File: src/rtl/multifun_pipe.sv
// multifun_pipe: two-stage valid/ready pipeline applying one of four bitwise
// functions (AND, OR, XOR, NAND) to WIDTH-bit operands, with an optional
// accumulator mode, zero/parity flags and a completed-transaction counter.
`timescale 1ns/1ps

module multifun_pipe #(
  parameter int WIDTH = 8,
  parameter int CNT_W = 8
) (
  input  logic             clk,
  input  logic             rst_n,
  input  logic             in_valid,
  output logic             in_ready,
  input  logic [1:0]       sel,
  input  logic             acc_mode,
  input  logic             acc_clr,
  input  logic [WIDTH-1:0] a,
  input  logic [WIDTH-1:0] b,
  output logic             out_valid,
  input  logic             out_ready,
  output logic [WIDTH-1:0] f,
  output logic             zero,
  output logic             parity,
  output logic [CNT_W-1:0] txn_cnt
);

  localparam logic [1:0] FN_AND  = 2'b00;
  localparam logic [1:0] FN_OR   = 2'b01;
  localparam logic [1:0] FN_XOR  = 2'b10;

  // Stage 1: captured operand beat
  logic             v1_reg;
  logic [WIDTH-1:0] a1_reg;
  logic [WIDTH-1:0] b1_reg;
  logic [1:0]       sel1_reg;
  logic             accm1_reg;
  logic             clr1_reg;

  // Stage 2: registered result and flags
  logic             v2_reg;
  logic [WIDTH-1:0] f_reg;
  logic             zero_reg;
  logic             parity_reg;

  logic [WIDTH-1:0] acc_reg;
  logic [CNT_W-1:0] cnt_reg;

  // Handshake and flow-control terms
  logic             accept;
  logic             advance2;
  logic             out_hs;

  // Operands and result feeding stage 2
  logic [WIDTH-1:0] lhs;
  logic [WIDTH-1:0] rhs;
  logic [WIDTH-1:0] res_next;

  // Flow control: ready depends only on pipeline state and out_ready, never on in_valid
  always_comb begin
    advance2 = v1_reg && (!v2_reg || out_ready);
    in_ready = !v1_reg || advance2;
    accept   = in_valid && in_ready;
    out_hs   = v2_reg && out_ready;
  end

  // Operand selection: acc beats use the accumulator (or zero when clearing) as left operand
  always_comb begin
    lhs = a1_reg;
    rhs = b1_reg;
    if (accm1_reg) begin
      lhs = clr1_reg ? '0 : acc_reg;
      rhs = a1_reg;
    end
  end

  // Per-bit function unit
  generate
    for (genvar gi = 0; gi < WIDTH; gi++) begin : g_bit
      always_comb begin
        case (sel1_reg)
          FN_AND:  res_next[gi] = lhs[gi] & rhs[gi];
          FN_OR:   res_next[gi] = lhs[gi] | rhs[gi];
          FN_XOR:  res_next[gi] = lhs[gi] ^ rhs[gi];
          default: res_next[gi] = ~(lhs[gi] & rhs[gi]);
        endcase
      end
    end
  endgenerate

  // Stage 1 valid: set on accept, cleared when its beat moves on with nothing replacing it
  always_ff @(posedge clk or negedge rst_n) begin
    if (!rst_n) begin
      v1_reg <= 1'b0;
    end else if (accept) begin
      v1_reg <= 1'b1;
    end else if (advance2) begin
      v1_reg <= 1'b0;
    end
  end

  // Stage 1 data: loaded only on accept, otherwise held
  always_ff @(posedge clk or negedge rst_n) begin
    if (!rst_n) begin
      a1_reg    <= '0;
      b1_reg    <= '0;
      sel1_reg  <= 2'b00;
      accm1_reg <= 1'b0;
      clr1_reg  <= 1'b0;
    end else if (accept) begin
      a1_reg    <= a;
      b1_reg    <= b;
      sel1_reg  <= sel;
      accm1_reg <= acc_mode;
      clr1_reg  <= acc_clr;
    end
  end

  // Stage 2 valid: set on advance, cleared on output handshake without a refill
  always_ff @(posedge clk or negedge rst_n) begin
    if (!rst_n) begin
      v2_reg <= 1'b0;
    end else if (advance2) begin
      v2_reg <= 1'b1;
    end else if (out_hs) begin
      v2_reg <= 1'b0;
    end
  end

  // Stage 2 result and flags: updated together so the flags always describe f
  always_ff @(posedge clk or negedge rst_n) begin
    if (!rst_n) begin
      f_reg      <= '0;
      zero_reg   <= 1'b1;
      parity_reg <= 1'b0;
    end else if (advance2) begin
      f_reg      <= res_next;
      zero_reg   <= (res_next == '0);
      parity_reg <= ^res_next;
    end
  end

  // Accumulator: touched only at stage-2 advance so beats see it in arrival order
  always_ff @(posedge clk or negedge rst_n) begin
    if (!rst_n) begin
      acc_reg <= '0;
    end else if (advance2) begin
      if (accm1_reg) begin
        acc_reg <= res_next;
      end else if (clr1_reg) begin
        acc_reg <= '0;
      end
    end
  end

  // Completed-transaction counter, wraps naturally
  always_ff @(posedge clk or negedge rst_n) begin
    if (!rst_n) begin
      cnt_reg <= '0;
    end else if (out_hs) begin
      cnt_reg <= cnt_reg + CNT_W'(1);
    end
  end

  assign out_valid = v2_reg;
  assign f         = f_reg;
  assign zero      = zero_reg;
  assign parity    = parity_reg;
  assign txn_cnt   = cnt_reg;

endmodule

File: config.mk
export PLATFORM = asap7
export DESIGN_NAME = multifun_pipe
export DESIGN_NICKNAME = d
export VERILOG_FILES = /design/src/rtl/multifun_pipe.sv
export SDC_FILE = /design/constraint.sdc
export NUM_CORES = 1
export LEC_CHECK = 0
export BUFFER_PORTS_ARGS = -buffer_cell BUFx4_ASAP7_75t_R
export CAP_MARGIN = 20
export CORE_UTILIZATION = 50
export CORNER = BC
export DETAILED_ROUTE_END_ITERATION = 10
export GPL_TIMING_DRIVEN = 1
export PLACE_DENSITY = 0.74
export SYNTH_ARGS = -nofsm -noshare
export SYNTH_HDL_FRONTEND = slang
export SYNTH_SLANG_ARGS = --single-unit
File: constraint.sdc
# times in ps, capacitances in fF
create_clock -name clk -period 310 [get_ports clk]
set_input_delay 15.5 -clock clk [delete_from_list [all_inputs] [get_ports clk]]
set_output_delay 15.5 -clock clk [all_outputs]
set_load 3 [all_outputs]
==> results.py <==
metrics = {
    "synth": {
        "ys_warn_count": 1,
        "synth_top_flop_cell": "DFFASRHQNx1",
        "syn_area_um2": 51.9,
        "ys_seq_elements": 48,
        "synth_cell_types": 39,
        "synth-async-reset-ratio": 1.00,
        "synthCells": 395,
        "syn_area_per_cell_um2": 0.131,
        "synth-seq-area-share": 0.351,
    },
    "timing": {
        "setup_violations": 0,
        "period_share": 0.944,
        "hold_viol": 0,
        "setup_slack_ps": 17.5,
        "fin_hold_ws_ps": 4.75,
        "rsz0062_at_grt": "false",
        "skew_ps": 5.19,
        "fin_setup_tns_ps": 0,
        "tightest_slew_ps": 139,
        "max_freq_mhz": 3420,
        "drv_slew": 0,
        "min_period_ps": 293,
        "slew_headroom": 0.564,
    },
    "routing": {
        "ant_nets": 0,
        "drc": 0,
        "firstDrtPassIters": 6,
        "wl_per_cell_um": 1.73,
        "drt_iter0_drc": 131,
        "avgViaCountPerCell": 6.83,
        "highest_layer": "M5",
        "wl_m4_um": 103,
        "wl_m2_um": 400,
        "postRouteWirelength_um": 1040,
        "dr_total_vias": 4103,
        "wl_m3_um": 512,
    },
    "critical_path": {
        "endpoint_kind": "flip-flop",
        "path_cells": "BUFx6f -> OR3x1 -> AO33x2 -> AO222x2 -> OR3x1 -> XOR2x2 -> AND3x1 -> OA31x2",
        "required_ps": 341,
        "slowest_delay_ps": 56,
        "crit_type": "flip-flop to flip-flop",
        "cp.arrival_ps": 324,
        "worstPathMaxFanout": 31,
        "crit_family": "compound AO/OA/AOI/OAI gates",
        "worst-path-buf-inv": 1,
        "cp-start-kind": "flip-flop",
        "cpMostUsedCell": "OR3x1",
        "slowest_stage": "DFFASRHQNx1",
    },
    "grt": {
        "grt_usage": 0.0877,
        "grt_pass1_wl_um": 1750,
        "grt_max_degree": 42,
        "grt_pass1_vias": 3783,
        "overflow": 0,
    },
    "finish": {
        "stdcell_area_um2": 63.6,
        "layout.nets": 550,
        "drive_above_1_share": 0.364,
        "fillers": 571,
        "area_growth_pct": 22.5,
        "diodes": 0,
        "instances_no_fill": 601,
    },
    "place": {
        "place_ws_ps": 25.0,
        "globalplace.congestion": 0.596,
        "portBuffers": 43,
        "numPlacedInstances": 544,
        "place_area_um2": 59.2,
        "hpwl_um": 741,
    },
    "floorplanning": {
        "initial_core_util": 0.512,
        "fp.dieH_um": 12.2,
        "io_pins": 44,
        "die_x_um": 12.2,
        "dieArea_um2": 149,
        "coreArea_um2": 101,
        "num_rows": 37,
    },
    "power_and_ir_drop": {
        "swShare": 0.407,
        "ir_drop_uv": 6860,
        "combPwrFrac": 0.559,
        "power.switching_mw": 0.424,
        "clock_power_share": 0.107,
        "cellPowerDensity_nw_per_um2": 16400,
        "p_int_mw": 0.619,
        "leakage_nw": 32.6,
        "p_seq_frac": 0.334,
    },
    "cts": {
        "cts_tree": "built",
        "clock_latency_ps": 44,
        "clk_pin_slew_ps": 35,
        "cts_max_path_buffers": 2,
        "cts.htree.levels": 2,
        "clkSinkCount": 48,
        "cts_resized": 0,
        "cts_setup_buffers": 0,
        "numCtsBuffers": 5,
        "cts-root-buf": "BUFx2",
    },
    "min_path": {
        "hp-class": "input pin to flip-flop",
    },
    "run": {
        "max-cap-violations": 0,
    },
    "outcome": {
        "status": "complete, no violations",
    },
}
-- layout make-up --
type                    count  area (um^2)  area share
multi-input cells         285         29.8       0.468
flip-flops and latches     48         18.2       0.286
repair buffers            102         8.95       0.141
well taps                  74         2.16      0.0339
tie cells                  48         2.10      0.0330
inverters                  36         1.60      0.0252
clock inverters             3        0.467     0.00734
clock buffers               5        0.365     0.00573
-- synthesized netlist by cell type, types with 2 or more instances --
cell type	number	area [um^2]
AO21x1	52	4.55
DFFASRHQNx1	48	18.2
NOR2x1	37	3.24
INVx1	34	1.49
AND2x2	23	2.01
BUFx2	20	1.46
OR2x2	17	1.49
NAND2x1	16	1.40
AND3x1	15	1.31
OR3x1	15	1.31
OAI21x1	13	1.52
OA21x2	12	1.22
AO32x1	10	1.17
AND4x1	8	0.816
AOI21x1	8	0.933
OAI22x1	8	1.17
AO33x2	7	1.02
XNOR2x2	7	1.12
AO221x1	6	0.875
AO22x1	5	0.656
AOI211x1	4	0.700
OR4x1	4	0.408
MAJx2	3	0.394
AO211x2	2	0.467
AO222x2	2	0.350
BUFx12f	2	0.525
BUFx3	2	0.175
INVx2	2	0.117
OA211x2	2	0.233
OR3x2	2	0.204
-- metal layers --
metal  vias to the layer above  track usage
M7                           -            0
M6                           0            0
M5                           0       0.0182
M4                          24       0.0246
M3                         255        0.180
M2                        2207        0.204
M1                        1617            -
-- worst reg2reg max path: stages (launching register included) --
cell and delay (ps):
DFFASRHQNx1 56, BUFx6f 27, OR3x1 44, AO33x2 35
AO222x2 30, OR3x1 22, XOR2x2 27, AND3x1 19
OA31x2 20
-- power groups by stage --
| stage | combinational (mW) | sequential, mW | clock, mW |
|---|---|---|---|
| floorplan | 0.470 | 0.342 | 0 |
| global route | 0.609 | 0.354 | 0.121 |
| global placement | 0.564 | 0.353 | 0 |
| CTS | 0.583 | 0.348 | 0.114 |
| detailed placement | 0.570 | 0.354 | 0 |
| finish | 0.583 | 0.348 | 0.111 |
-- timing repair --
item	4_1_cts	5_1_grt
hold buffers	48	1
endpoints found under the hold margin	70	4
setup endpoints to repair	0	0
-- cell families after synthesis --
group                      Yosys count  synth area share
DFF                                 48             0.351
AOI/OAI and AO/OA                  135             0.300
buffers and inverters               61            0.0753
and+or+nand+nor                    139             0.241
adders and majority gates            3           0.00758
xor gates and xnor gates             8            0.0247
other                                1          0.000843
-- final timing paths --
kind | from | end | slack [ps] | depth (start not counted)
min | out_ready | out_valid | 5 | 4
max in group asynchronous | rst_n | b1_reg[7] | 216 | 6
max | accm1_reg | parity | 17 | 8
max reg2reg | accm1_reg | parity | 17 | 8
min reg2reg | f[3] | f[3] | 38 | 1
min in group asynchronous | rst_n | b1_reg[6] | 13 | 5
-- stage by stage --
step | utilization | total power, mW
floorplan | - | 0.812
global placement | 0.584 | 0.917
CTS | 0.626 | 1.05
global route | 0.627 | 1.08
finish | 0.627 | 1.04
detailed placement | 0.584 | 0.923
-- cell usage in the layout, fill, tap and decap left out, types with 10 or more instances in the layout --
master,Yosys,final
BUFx4,0,43
AO21x1,52,52
OR3x1,15,15
OAI21x1,13,13
NAND2x1,16,16
OA21x2,12,12
NOR2x1,37,37
AO32x1,10,10
TIEHIx1,1,48
AND3x1,15,15
AND2x2,23,23
DFFASRHQNx1,48,48
INVx1,34,34
OR2x2,17,17
BUFx2,20,54
No activity file was read; power rests on OpenSTA's default activity.
